### src/rtl/contador_sincrono_crescente_pkg.sv
// Shared widths, default parameters and the binary-to-BCD helper
// for the synchronous up counter.
package contador_sincrono_crescente_pkg;

  localparam int unsigned CNT_W      = 7;
  localparam int unsigned BCD_W      = 4;
  localparam int unsigned MODULO_DEF = 100;
  localparam int unsigned PRESET_DEF = 0;

  typedef struct packed {
    logic [BCD_W-1:0] tens;
    logic [BCD_W-1:0] units;
  } bcd_t;

  // Valid for v in 0..99, which covers every legal count value.
  function automatic bcd_t to_bcd(input logic [CNT_W-1:0] v);
    bcd_t r;
    r.tens  = BCD_W'(v / CNT_W'(10));
    r.units = BCD_W'(v % CNT_W'(10));
    return r;
  endfunction

endpackage

### src/rtl/contador_sincrono_crescente_if.sv
// Control and count bus of the synchronous up counter; the controller
// side drives pr/en/ld/d, the counter side drives the count outputs.
interface contador_sincrono_crescente_if;
  import contador_sincrono_crescente_pkg::*;

  logic             pr;
  logic             en;
  logic             ld;
  logic [CNT_W-1:0] d;
  logic [CNT_W-1:0] q;
  logic [BCD_W-1:0] units;
  logic [BCD_W-1:0] tens;
  logic             tc;
  logic             err;

  modport master (
    output pr, en, ld, d,
    input  q, units, tens, tc, err
  );

  modport slave (
    input  pr, en, ld, d,
    output q, units, tens, tc, err
  );

endinterface

### src/rtl/contador_sincrono_crescente_bcd_digit_counter.sv
// One decimal digit: synchronous clear, parallel load, increment with
// 9 -> 0 rollover and a carry flag for the next digit.
module bcd_digit_counter
  import contador_sincrono_crescente_pkg::*;
(
  input  logic             clk,
  input  logic             clr,
  input  logic             load,
  input  logic [BCD_W-1:0] load_value,
  input  logic             inc,
  output logic [BCD_W-1:0] digit,
  output logic             carry
);

  localparam logic [BCD_W-1:0] DIGIT_MAX = BCD_W'(9);

  assign carry = inc && (digit == DIGIT_MAX);

  always_ff @(posedge clk) begin
    if (clr) begin
      digit <= '0;
    end else if (load) begin
      digit <= load_value;
    end else if (inc) begin
      digit <= (digit == DIGIT_MAX) ? '0 : digit + BCD_W'(1);
    end
  end

endmodule

### src/rtl/contador_sincrono_crescente.sv
// Modulo-N synchronous up counter with preset, parallel load, terminal
// count, illegal-load flag and a BCD copy of the count kept in lockstep.
module contador_sincrono_crescente
  import contador_sincrono_crescente_pkg::*;
#(
  parameter int unsigned MODULO = MODULO_DEF,
  parameter int unsigned PRESET = PRESET_DEF
) (
  input  logic                          clk,
  input  logic                          clr,
  contador_sincrono_crescente_if.slave  bus
);

  if ((MODULO < 2) || (MODULO > 100)) begin : g_bad_modulo
    $fatal(1, "contador_sincrono_crescente: MODULO must be in 2..100");
  end
  if (PRESET >= MODULO) begin : g_bad_preset
    $fatal(1, "contador_sincrono_crescente: PRESET must be in 0..MODULO-1");
  end

  localparam logic [CNT_W-1:0] Q_MAX    = CNT_W'(MODULO - 1);
  localparam logic [CNT_W-1:0] Q_PRESET = CNT_W'(PRESET);

  logic [CNT_W-1:0] q_r;
  logic [CNT_W-1:0] q_next;
  logic             err_r;
  logic             err_next;
  logic             at_max;
  logic             ld_ok;
  logic             load_c;
  logic             inc_c;
  logic [CNT_W-1:0] load_val;
  bcd_t             load_bcd;
  logic [BCD_W-1:0] units_digit;
  logic [BCD_W-1:0] tens_digit;
  logic             units_carry;
  logic             unused_tens_carry;

  assign at_max   = (q_r == Q_MAX);
  assign ld_ok    = (bus.d <= Q_MAX);
  assign load_bcd = to_bcd(load_val);

  // Next count and digit controls; wrap is a load of 0 so both digits
  // clear together regardless of MODULO.
  always_comb begin
    q_next   = q_r;
    err_next = 1'b0;
    load_c   = 1'b0;
    inc_c    = 1'b0;
    load_val = '0;
    if (bus.pr) begin
      q_next   = Q_PRESET;
      load_c   = 1'b1;
      load_val = Q_PRESET;
    end else if (bus.ld) begin
      if (ld_ok) begin
        q_next   = bus.d;
        load_c   = 1'b1;
        load_val = bus.d;
      end else begin
        err_next = 1'b1;
      end
    end else if (bus.en) begin
      if (at_max) begin
        q_next = '0;
        load_c = 1'b1;
      end else begin
        q_next = q_r + CNT_W'(1);
        inc_c  = 1'b1;
      end
    end
  end

  always_ff @(posedge clk) begin
    if (clr) begin
      q_r   <= '0;
      err_r <= 1'b0;
    end else begin
      q_r   <= q_next;
      err_r <= err_next;
    end
  end

  bcd_digit_counter u_units (
    .clk        (clk),
    .clr        (clr),
    .load       (load_c),
    .load_value (load_bcd.units),
    .inc        (inc_c),
    .digit      (units_digit),
    .carry      (units_carry)
  );

  // Tens never passes 9: the count wraps via load before q reaches 100.
  bcd_digit_counter u_tens (
    .clk        (clk),
    .clr        (clr),
    .load       (load_c),
    .load_value (load_bcd.tens),
    .inc        (units_carry),
    .digit      (tens_digit),
    .carry      (unused_tens_carry)
  );

  assign bus.q     = q_r;
  assign bus.err   = err_r;
  assign bus.units = units_digit;
  assign bus.tens  = tens_digit;
  assign bus.tc    = at_max && bus.en;

endmodule

### src/flat_wrapper.sv
// flat-port wrapper written by rule: the top's interface ports become plain ports
module contador_sincrono_crescente_flat import contador_sincrono_crescente_pkg::*;
#(
  parameter int unsigned MODULO = MODULO_DEF,
  parameter int unsigned PRESET = PRESET_DEF
)
  (clk, clr, bus_pr, bus_en, bus_ld, bus_d, bus_q, bus_units, bus_tens, bus_tc, bus_err);
  contador_sincrono_crescente_if bus_i ();
  input  logic clk;
  input  logic clr;
  input wire logic [$bits(bus_i.pr)-1:0] bus_pr;
  input wire logic [$bits(bus_i.en)-1:0] bus_en;
  input wire logic [$bits(bus_i.ld)-1:0] bus_ld;
  input wire logic [$bits(bus_i.d)-1:0] bus_d;
  output wire logic [$bits(bus_i.q)-1:0] bus_q;
  output wire logic [$bits(bus_i.units)-1:0] bus_units;
  output wire logic [$bits(bus_i.tens)-1:0] bus_tens;
  output wire logic [$bits(bus_i.tc)-1:0] bus_tc;
  output wire logic [$bits(bus_i.err)-1:0] bus_err;
  assign bus_i.pr = bus_pr;
  assign bus_i.en = bus_en;
  assign bus_i.ld = bus_ld;
  assign bus_i.d = bus_d;
  assign bus_q = bus_i.q;
  assign bus_units = bus_i.units;
  assign bus_tens = bus_i.tens;
  assign bus_tc = bus_i.tc;
  assign bus_err = bus_i.err;
  contador_sincrono_crescente #(.MODULO(MODULO), .PRESET(PRESET)) u_core (.clk(clk), .clr(clr), .bus(bus_i));
endmodule
### config.mk
export PLATFORM = asap7
export DESIGN_NAME = contador_sincrono_crescente_flat
export DESIGN_NICKNAME = d
export VERILOG_FILES = /design/src/rtl/contador_sincrono_crescente_pkg.sv /design/src/rtl/contador_sincrono_crescente_if.sv /design/src/rtl/contador_sincrono_crescente_bcd_digit_counter.sv /design/src/rtl/contador_sincrono_crescente.sv /design/src/flat_wrapper.sv
export SDC_FILE = /design/constraint.sdc
export NUM_CORES = 1
export LEC_CHECK = 0
export ABC_CLOCK_PERIOD_IN_PS = 468
export BUFFER_PORTS_ARGS = -buffer_cell BUFx2_ASAP7_75t_R
export CORE_MARGIN = 1.5
export CORE_UTILIZATION = 62
export CORNER = BC
export DETAILED_ROUTE_END_ITERATION = 16
export PLACE_DENSITY_LB_ADDON = 0.12
export SLEW_MARGIN = 30
export SYNTH_ARGS = -nofsm -noshare
export SYNTH_HDL_FRONTEND = slang
export SYNTH_HIERARCHICAL = 1
export SYNTH_MINIMUM_KEEP_SIZE = 0
export SYNTH_SLANG_ARGS = --single-unit
### constraint.sdc
# times in ps, capacitances in fF
create_clock -name clk -period 468 [get_ports clk]
set_input_delay 23.4 -clock clk [delete_from_list [all_inputs] [get_ports clk]]
set_output_delay 23.4 -clock clk [all_outputs]
set_load 1 [all_outputs]
-- Word-level counts from Yosys, hierarchy flattened
Index checks and enable logic that the tools add are counted.
- $lt $le $gt $ge: 1
- bitwise operators: 1
- reduce and logical (&&, ||, !) cells: 8
- divide/modulo/power cells: 2
- eq/ne operators: 4
- add/sub/neg operators: 3
- multiplexer cells: 23
- operators with widths (cell ; count):
    7-bit 2-to-1 mux ; 7
    4-bit 2-to-1 mux ; 6
    1-bit 2-to-1 mux ; 10
    4-bit by 1-bit adder with 4-bit output (second input constant) ; 2
    4-bit == test (second input constant) ; 2
    7-bit by 1-bit adder with 7-bit output (second input constant) ; 1
    7-bit by 4-bit divider with 7-bit output (second input constant) ; 1
    7-bit == test (second input constant) ; 1
    7-bit less-or-equal comparator (second input constant) ; 1
    7-bit by 4-bit modulo with 7-bit output (second input constant) ; 1
    2-bit nonzero test ; 3
    3-bit OR reduction ; 1
    1-bit logical AND ; 2
    2-bit by 1-bit inequality test with 1-bit output (second input constant) ; 1
    2-bit AND reduction ; 1
    2-bit OR reduction ; 1
    1-bit inverter ; 1
- flip-flop bits (word level): 16
- bits of input ports: 12
- logic and storage cells: 46
- output and inout port bits: 17

-- Logic depth before layout (Yosys ltp)
Gate-level depths: netlist (run 1).
- word-level depth: 8
- gate-level depth with buffers: 13
- gate-level depth less buffers: 10

-- Cells and area by module
Netlist (run 1), hierarchy kept.
- modules (own cells, without submodules) (module ; times used ; cells an instance ; area each (µm²) ; seq. area each (µm²)):
    contador_sincrono_crescente ; 1 ; 154 ; 16.053 ; 2.333
    bcd_digit_counter ; 2 ; 37 ; 4.316 ; 1.166

-- Worst setup path after synthesis (run 1)
No wires, ideal clock.
- path type: register to register
- start: register u_core.q_r[0], in the netlist u_core/bus.q[0]
- end: register u_core.u_tens.digit[3]
- path buffers: 1
- library setup time: 15.4 ps
- stages on the path, launching flop included: 11
- data required time: 452.6 ps
- arrival: 240.6 ps
- path slack: 212.0 ps
- clock period less this slack: 256.0 ps
- cells stage by stage: DFFHQNx1 -> BUFx2 -> NOR2x1 -> AND5x1 -> NOR2x1 -> AND3x1 -> AND5x1 -> INVx1 -> OR3x1 -> OA211x2 -> AOI21x1
- word-level cells in the longest chain between the ends: 7
- elaborated cells between the ends (all ways): 12
- classes of those cells: 1 x eq/ne; 9 x mux; 2 x reduce/logical
- ends and longest elaborated chain (item ; line ; RTL):
    start: declaration ; contador_sincrono_crescente.sv:24 ; logic [CNT_W-1:0] q_r;
    start signal: assignment ; contador_sincrono_crescente.sv:79 ; q_r <= q_next;
    7-bit == test ; contador_sincrono_crescente.sv:39 ; assign at_max = (q_r == Q_MAX);
    1-bit 2-to-1 mux ; contador_sincrono_crescente.sv:64 ; if (at_max) begin
    1-bit 2-to-1 mux ; contador_sincrono_crescente.sv:63 ; end else if (bus.en) begin
    1-bit 2-to-1 mux ; contador_sincrono_crescente.sv:55 ; end else if (bus.ld) begin
    1-bit 2-to-1 mux ; contador_sincrono_crescente.sv:51 ; if (bus.pr) begin
    net u_core.inc_c ; contador_sincrono_crescente.sv:31 ; logic inc_c;
    1-bit logical AND ; contador_sincrono_crescente_bcd_digit_counter.sv:17 ; assign carry = inc && (digit == DIGIT_MAX);
    net u_core.units_carry ; contador_sincrono_crescente.sv:36 ; logic units_carry;
    2-bit nonzero test (no line) ; n/a ;
    end signal: assignment ; contador_sincrono_crescente_bcd_digit_counter.sv:23 ; digit <= load_value;
    end signal: assignment ; contador_sincrono_crescente_bcd_digit_counter.sv:25 ; digit <= (digit == DIGIT_MAX) ? '0 : digit + BCD_W'(1);
    end: declaration ; contador_sincrono_crescente_bcd_digit_counter.sv:11 ; output logic [BCD_W-1:0] digit,
The timed path passes the listed nets, and every way through them passes these cells.
A chain may end at the register's enable or synchronous reset.

-- Worst setup path after layout (run 1)
Same ends and word-level chain as after synthesis.

==> results.sh, run 1 <==
export IMPL_rows=22
export IMPL_tns_ps=0
export IMPL_grt_max_degree=24
export IMPL_routed_wl_m4_um=55
export IMPL_drt_iter0_drc=73
export IMPL_drt_wl_total_um=478
export IMPL_detail_route_first_pass_iterations=4
export IMPL_end_kind="flip-flop"
export IMPL_grt_use_total_pct=6.64
export IMPL_postCtsSetupRepairBufs=0
export IMPL_die_y_um=9.29
export IMPL_clk_pin_slew_ps=22
export IMPL_portBuffers=28
export IMPL_wl_m3_um=247
export IMPL_grt_pass1_wl_um=785
export IMPL_skew_ps=2.22
export IMPL_root_buffer="BUFx2"
export IMPL_core_area_sq_um=37.2
export IMPL_fillCellCount=242
export IMPL_peakVddDrop_mv=2.03
export IMPL_tightest_slew_ps=124
export IMPL_wl_m2_um=164
export IMPL_multi_input_area_sq_um=16.7
export IMPL_startpoint_type="flip-flop"
export IMPL_rsz0062_at_grt="false"
export IMPL_syn_num_nets=239
export IMPL_critical_path_class="flip-flop to flip-flop"
export IMPL_cts_htree_levels=1
export IMPL_die_area_sq_um=86.4
export IMPL_vias_per_cell=7.03
export IMPL_synth_area_sq_um=24.6
export IMPL_slew_headroom_pct=61.1
export IMPL_io_pin_count=29
export IMPL_maxCapViolations=0
export IMPL_drive_gt1_share_pct=35.5
export IMPL_cp_arrival_ps=304
export IMPL_gp_congestion=0.537
export IMPL_hpwlAfterDp_um=373
export IMPL_regArea_sq_um=4.67
export IMPL_hold_violations=0
export IMPL_fin_crit_ps=278
export IMPL_worstSkewPairLatency_ps=33
export IMPL_leakagePower_nw=17.1
export IMPL_path_max_fanout=7
export IMPL_synthToLayoutAreaGrowth_pct=8.67
export IMPL_synthCells=227
export IMPL_status="completed"
export IMPL_die_w_um=9.29
export IMPL_fin_nets=258
export IMPL_numClockSinks=16
export IMPL_ant_nets=0
export IMPL_final_cell_mix="BUFx2, INVx1, AO21x1, OR3x1, DFFHQNx1"
export IMPL_ys_warn_count=35
export IMPL_cts_buffers=3
export IMPL_initial_core_util_pct=66.0
export IMPL_fmax_mhz=3590
export IMPL_fin_hold_ws_ps=3.82
export IMPL_grt_pass1_vias=1840
export IMPL_setup_viol_count_final=0
export IMPL_cts_buffer_depth=2
export IMPL_crit_required_ps=493
export IMPL_layout_commonest_cell="BUFx2"
export IMPL_gr_total_overflow=0
export IMPL_syn_area_per_cell_sq_um=0.108
export IMPL_post_route_period_util_pct=59.5
export IMPL_post_route_drc_count=0
export IMPL_diodes=0
export IMPL_wl_per_cell_um=1.65
export IMPL_slew_violations=0
export IMPL_postCtsHoldBufs=0
export IMPL_post_cts_resized=0
export IMPL_vias=2031
export IMPL_cts_tree="built"
export IMPL_hold_path_class="input port to flip-flop"
export IMPL_power_density_nw_per_um2=5000
==> power by group <==
group	internal, mW	switching (mW)
sequential	0.0540	0.00338
combinational	0.0206	0.0243
clock	0.0138	0.0174
==> worst max-delay path, stage by stage, from the launching register on <==
cell      delay [ps]
DFFHQNx1          60
NOR2x1            21
AND5x1            27
NOR2x1            16
AND3x1            31
AND5x1            39
INVx1             18
OR3x1             24
OA211x2           24
AOI21x1            8
==> metal layers <==
layer	GRT usage, %	vias up	part of all wire [%]
M1	-	828	-
M2	13.6	1041	34
M3	14.6	150	52
M4	2.28	12	12
M5	1.30	0	2.1
M6	0	0	0
M7	0	-	0
==> state kept, by name, summed over array words and instances (netlist names) <==
name,count
u_core/bus.err,1
u_core/u_units/digit,4
u_core/bus.q,7
u_core/u_tens/digit,4
==> cell type report <==
cell class                      count  area share [%]
Multi-Input combinational cell    165            62.7
Sequential cell                    16            17.5
Timing Repair Buffer               28            7.65
Inverter                           32            6.12
Tap cell                           44            4.81
Clock buffer                        4            1.26
==> through the flow <==
stage | setup slack [ps] | cells | area (sq um) | utilization (%) | total power [mW]
after CTS | 192 | 289 | 26.7 | 71.7 | 0.133
after floorplan | 214 | 227 | 24.6 | - | 0.100
after global routing | 183 | 289 | 26.7 | 71.7 | 0.137
final | 190 | 289 | 26.7 | 71.7 | 0.134
after detailed placement | 182 | 285 | 26.4 | 70.8 | 0.104
after global placement | 185 | 285 | 26.4 | 70.8 | 0.104
==> final timing paths <==
path	end	depth (start not counted)	startpoint	slack [ps]
worst max register to register	u_core/u_tens/digit[3]$_SDFFE_PP0P_	9	u_core/bus.q[0]$_SDFFE_PP0P_	190
worst max-delay path	u_core/u_tens/digit[3]$_SDFFE_PP0P_	9	u_core/bus.q[0]$_SDFFE_PP0P_	190
worst min-delay path	u_core/u_tens/digit[3]$_SDFFE_PP0P_	2	clr	4
worst min register to register	u_core/bus.q[6]$_SDFFE_PP0P_	2	u_core/bus.q[6]$_SDFFE_PP0P_	50
Note: power is estimated with default switching activity, not from simulation.
==> run 2: changes to the inputs <==
--- a/config.mk
+++ b/config.mk
@@ -5,10 +5,11 @@
 export SDC_FILE = /design/constraint.sdc
 export NUM_CORES = 1
 export LEC_CHECK = 0
-export ABC_CLOCK_PERIOD_IN_PS = 468
+export ABC_AREA = 1
+export ABC_CLOCK_PERIOD_IN_PS = 260
 export BUFFER_PORTS_ARGS = -buffer_cell BUFx2_ASAP7_75t_R
 export CORE_MARGIN = 1.5
-export CORE_UTILIZATION = 62
+export CORE_UTILIZATION = 58
 export CORNER = BC
 export DETAILED_ROUTE_END_ITERATION = 16
 export PLACE_DENSITY_LB_ADDON = 0.12
==> constraint.sdc (replaced) <==
# times in ps, capacitances in fF
create_clock -name clk -period 260 [get_ports clk]
set_input_delay 13 -clock clk [delete_from_list [all_inputs] [get_ports clk]]
set_output_delay 13 -clock clk [all_outputs]
set_load 1 [all_outputs]
==> results.sh, run 2 <==
export IMPL_crit_required_ps=283
export IMPL_synth_area_sq_um=24.3
export IMPL_hold_violations=0
export IMPL_slowest_stage="XOR2x2"
export IMPL_cts_tree="built"
export IMPL_portBuffers=28
export IMPL_die_y_um=9.48
export IMPL_final_instance_count_excl_fill=321
export IMPL_diodes=0
export IMPL_postCtsSetupRepairBufs=0
export IMPL_numClockSinks=16
export IMPL_gr_total_overflow=0
export IMPL_vias_per_cell=5.78
export IMPL_initial_core_util_pct=61.0
export IMPL_finalInstanceArea_sq_um=30.5
export IMPL_end_kind="flip-flop"
export IMPL_crit_top_cell="AOI21x1"
export IMPL_rsz0062_at_grt="false"
export IMPL_gp_congestion=0.541
export IMPL_ys_warn_count=35
export IMPL_wl_m3_um=219
export IMPL_dp_cells=315
export IMPL_drt_iter0_drc=15
export IMPL_ant_nets=0
export IMPL_detail_route_first_pass_iterations=2
export IMPL_critical_path_class="input port to flip-flop"
export IMPL_cp_arrival_ps=270
export IMPL_power_density_nw_per_um2=9500
export IMPL_path_max_fanout=4
export IMPL_grt_pass1_wl_um=760
export IMPL_startpoint_type="input port"
export IMPL_worst_slack_ps=12.8
export IMPL_cts_buffer_depth=2
export IMPL_wl_m2_um=161
export IMPL_grt_pass1_vias=1890
export IMPL_syn_area_per_cell_sq_um=0.113
export IMPL_fillCellCount=237
export IMPL_die_area_sq_um=89.9
export IMPL_worstSkewPairLatency_ps=33
export IMPL_routed_top_layer="M5"
export IMPL_tns_ps=0
export IMPL_hpwlAfterDp_um=382
export IMPL_leakagePower_nw=20.3
export IMPL_pre_cts_slack_ps=-23.9
export IMPL_place_area_sq_um=30.0
export IMPL_wl_per_cell_um=1.33
export IMPL_clk_pin_slew_ps=23
export IMPL_vias=1854
export IMPL_slew_headroom_pct=82.6
export IMPL_grt_use_total_pct=6.37
export IMPL_routed_wl_m4_um=28
export IMPL_finalPower_mw=0.290
export IMPL_grt_max_degree=13
export IMPL_core_area_sq_um=39.9
export IMPL_cts_htree_levels=1
export IMPL_peakVddDrop_mv=3.48
export IMPL_cts_buffers=3
export IMPL_fin_nets=288
export IMPL_largest_reg_flops=7
export IMPL_fin_crit_ps=247
export IMPL_crit_chain="BUFx2, NAND2x2, AOI21x1, OR2x6, NAND2x2, NOR2x2, OAI21x1, XOR2x2, AOI21x1, NOR2x1, OAI21x1, AOI21x1, XOR2x2, AOI22x1, AOI21x1"
export IMPL_post_route_util_pct=76.4
export IMPL_synthCells=215
export IMPL_root_buffer="BUFx2"
export IMPL_io_pin_count=29
export IMPL_hold_path_class="input port to flip-flop"
export IMPL_final_cell_mix="BUFx2, INVx1, BUFx3, NOR2x1, NAND2x1"
export IMPL_layout_commonest_cell="BUFx2"
export IMPL_rows=23
export IMPL_tightest_slew_ps=55.8
export IMPL_die_w_um=9.48
export IMPL_drive_gt1_share_pct=45.5
export IMPL_critPathMaxStageDelay_ps=36
export IMPL_skew_ps=2.93
export IMPL_maxCapViolations=0
export IMPL_syn_num_nets=227
export IMPL_status="completed"
export IMPL_fmax_mhz=4050
export IMPL_post_route_period_util_pct=95.1
export IMPL_post_route_drc_count=0
export IMPL_synthToLayoutAreaGrowth_pct=25.3
export IMPL_fin_hold_ws_ps=3.17
export IMPL_setup_viol_count_final=0
export IMPL_drt_wl_total_um=426
export IMPL_slew_violations=0
-- run 2: power breakdown --
part	switching (mW)	total (mW)	internal (mW)	leakage, nW
Sequential	0.00700	0.107	0.0996	2.62
Combinational	0.0685	0.126	0.0577	17.5
Clock	0.0322	0.0571	0.0249	0.217
Total	0.108	0.290	0.182	20.3
-- run 2: layout make-up --
class	count	area [sq um]	share of cell area [%]
sequential	16	4.67	15.3
multi-input combinational	158	17.6	57.7
clock buffer	4	0.335	1.10
timing repair buffer	57	4.55	14.9
tap	46	1.34	4.40
inverter	40	2.01	6.60
-- run 2: final timing paths --
kind | start | to | slack, ps | depth (start not counted)
max | bus_d[6] | u_core/u_units/digit[1]$_SDFFE_PP0P_ | 13 | 15
min | bus_d[0] | u_core/bus.q[0]$_SDFFE_PP0P_ | 3 | 4
max reg2reg | u_core/bus.q[0]$_SDFFE_PP0P_ | u_core/u_tens/digit[1]$_SDFFE_PP0P_ | 38 | 9
min reg2reg | u_core/bus.q[1]$_SDFFE_PP0P_ | u_core/bus.q[1]$_SDFFE_PP0P_ | 52 | 1
-- run 2: repair_timing --
item | in CTS | in global routing
resized for setup | 0 | 0
setup endpoints to repair | 0 | 0
endpoints found under the hold margin | 5 | 0
hold buffers | 2 | 0
-- run 2: worst max-delay path, delay by kind of cell --
family | cells | cell delay [ps]
buffers and inverters | 1 | 14
XOR/XNOR | 2 | 63
AO/OA/AOI/OAI | 7 | 98
AND/OR/NAND/NOR | 5 | 79
-- run 2: metal layers --
layer,up-vias,track usage [%]
M4,18,1.79
M7,-,0
M5,0,2.10
M6,0,0
M2,960,13.4
M1,805,-
M3,71,13.4
==> run 3: changes to the inputs <==
--- a/config.mk
+++ b/config.mk
@@ -9,7 +9,7 @@
 export ABC_CLOCK_PERIOD_IN_PS = 260
 export BUFFER_PORTS_ARGS = -buffer_cell BUFx2_ASAP7_75t_R
 export CORE_MARGIN = 1.5
-export CORE_UTILIZATION = 58
+export CORE_UTILIZATION = 38
 export CORNER = BC
 export DETAILED_ROUTE_END_ITERATION = 16
 export PLACE_DENSITY_LB_ADDON = 0.12
==> results.sh, run 3 (synthesized netlist as in run 2, its figures left out) <==
export IMPL_status="completed"
export IMPL_cts_buffer_depth=2
export IMPL_final_instance_count_excl_fill=331
export IMPL_fin_hold_ws_ps=3.63
export IMPL_critical_path_class="input port to flip-flop"
export IMPL_grt_pass1_wl_um=777
export IMPL_slowest_stage="XNOR2x2"
export IMPL_final_cell_mix="BUFx2, INVx1, NOR2x1, BUFx3, NAND2x1"
export IMPL_path_max_fanout=4
export IMPL_power_density_nw_per_um2=9430
export IMPL_setup_viol_count_final=0
export IMPL_post_cts_resized=0
export IMPL_slew_violations=0
export IMPL_ant_nets=0
export IMPL_core_area_sq_um=62.6
export IMPL_cts_tree="built"
export IMPL_critPathBufInv=1
export IMPL_gr_total_overflow=0
export IMPL_synthToLayoutAreaGrowth_pct=26.0
export IMPL_vias_per_cell=5.44
export IMPL_tightest_slew_ps=54.1
export IMPL_wl_per_cell_um=1.31
export IMPL_portBuffers=28
export IMPL_hold_path_class="input port to flip-flop"
export IMPL_hpwlAfterDp_um=385
export IMPL_largest_reg_flops=7
export IMPL_hold_violations=0
export IMPL_crit_top_cell="AOI21x1"
export IMPL_die_w_um=11.0
export IMPL_gp_congestion=0.501
export IMPL_leakagePower_nw=20.2
export IMPL_cts_buffers=3
export IMPL_startpoint_type="input port"
export IMPL_clk_pin_slew_ps=24
export IMPL_critPathMaxStageDelay_ps=28
export IMPL_worstSkewPairLatency_ps=33
export IMPL_crit_required_ps=283
export IMPL_fmax_mhz=4070
export IMPL_die_area_sq_um=121
export IMPL_postCtsSetupRepairBufs=0
export IMPL_grt_pass1_vias=1771
export IMPL_rsz0062_at_grt="false"
export IMPL_pre_cts_slack_ps=-22.6
export IMPL_path_delay_family="compound AO/OA/AOI/OAI gates"
export IMPL_end_kind="flip-flop"
export IMPL_skew_ps=3.05
export IMPL_post_route_period_util_pct=94.5
export IMPL_drt_wl_total_um=432
export IMPL_place_area_sq_um=30.2
export IMPL_detail_route_first_pass_iterations=2
export IMPL_fin_crit_ps=246
export IMPL_die_y_um=11.0
export IMPL_fin_nets=286
export IMPL_numClockSinks=16
export IMPL_diodes=0
export IMPL_peakVddDrop_mv=2.21
export IMPL_slew_headroom_pct=83.1
export IMPL_finalInstanceArea_sq_um=30.7
export IMPL_maxCapViolations=0
export IMPL_io_pin_count=29
export IMPL_layout_commonest_cell="BUFx2"
export IMPL_post_route_drc_count=0
export IMPL_cts_htree_levels=1
export IMPL_root_buffer="BUFx2"
export IMPL_rows=29
export IMPL_worst_slack_ps=14.3
export IMPL_cp_arrival_ps=269
export IMPL_dp_cells=325
export IMPL_drt_iter0_drc=17
export IMPL_crit_chain="BUFx2, NOR2x2, AOI21x1, OR2x6, NAND2x2, NAND2x1, XNOR2x2, XOR2x2, AOI21x1, NOR2x1, OAI21x1, AOI21x1, XOR2x2, AOI22x1, AOI21x1"
export IMPL_grt_use_total_pct=4.71
export IMPL_grt_max_degree=13
export IMPL_drive_gt1_share_pct=45.1
export IMPL_vias=1799
export IMPL_initial_core_util_pct=38.9
## run 3: area by class of cell
class	instances	area (sq um)
multi-input cells	158	17.6
well taps	58	1.69
inverters	40	2.01
clock buffers	4	0.335
flip-flops and latches	16	4.67
repair buffers	55	4.37
fillers	376	31.9
## run 3: per-stage QoR
step / util (%) / setup TNS, ps / power [mW]
2_1_floorplan: - / -10.9 / 0.202
3_3_place_gp: 48.3 / -71.0 / 0.236
3_5_place_dp: 48.3 / -76.1 / 0.236
4_1_cts: 49.0 / 0 / 0.293
5_1_grt: 49.0 / 0 / 0.302
6_report: 49.0 / 0 / 0.289
## run 3: layer usage
layer  wire length [um]  vias to the layer above  GRT usage (%)
M1                    -                      803              -
M2                  187                      923           10.8
M3                  206                       59           9.24
M4                   26                       14           1.58
M5                   12                        0           1.22
M6                    0                        0              0
M7                    0                        -              0
## run 3: tightest hold or removal path, delay by kind of cell
kind,cells,cell delay [ps]
buf+inv,1,12
compound gates,2,20
simple gates,1,6
## run 3: worst paths after layout
kind	startpoint	slack, ps	to	depth (start not counted)
max	bus_d[3]	14	u_core/u_units/digit[1]$_SDFFE_PP0P_	15
min	bus_d[0]	4	u_core/bus.q[0]$_SDFFE_PP0P_	4
max reg2reg	u_core/bus.q[1]$_SDFFE_PP0P_	35	u_core/u_tens/digit[3]$_SDFFE_PP0P_	9
min reg2reg	u_core/bus.q[1]$_SDFFE_PP0P_	50	u_core/bus.q[1]$_SDFFE_PP0P_	1
## run 3: power by group
group	leakage [nW]	total (mW)	switching (mW)	internal [mW]
Sequential	2.62	0.106	0.00688	0.0996
Clock	0.217	0.0578	0.0329	0.0249
Combinational	17.4	0.125	0.0681	0.0569
Total	20.2	0.289	0.108	0.181
## run 3: what timing repair did
item | CTS | global route
hold buffers | 2 | 0
hold endpoints to repair | 5 | 0
setup endpoints to repair | 0 | 0
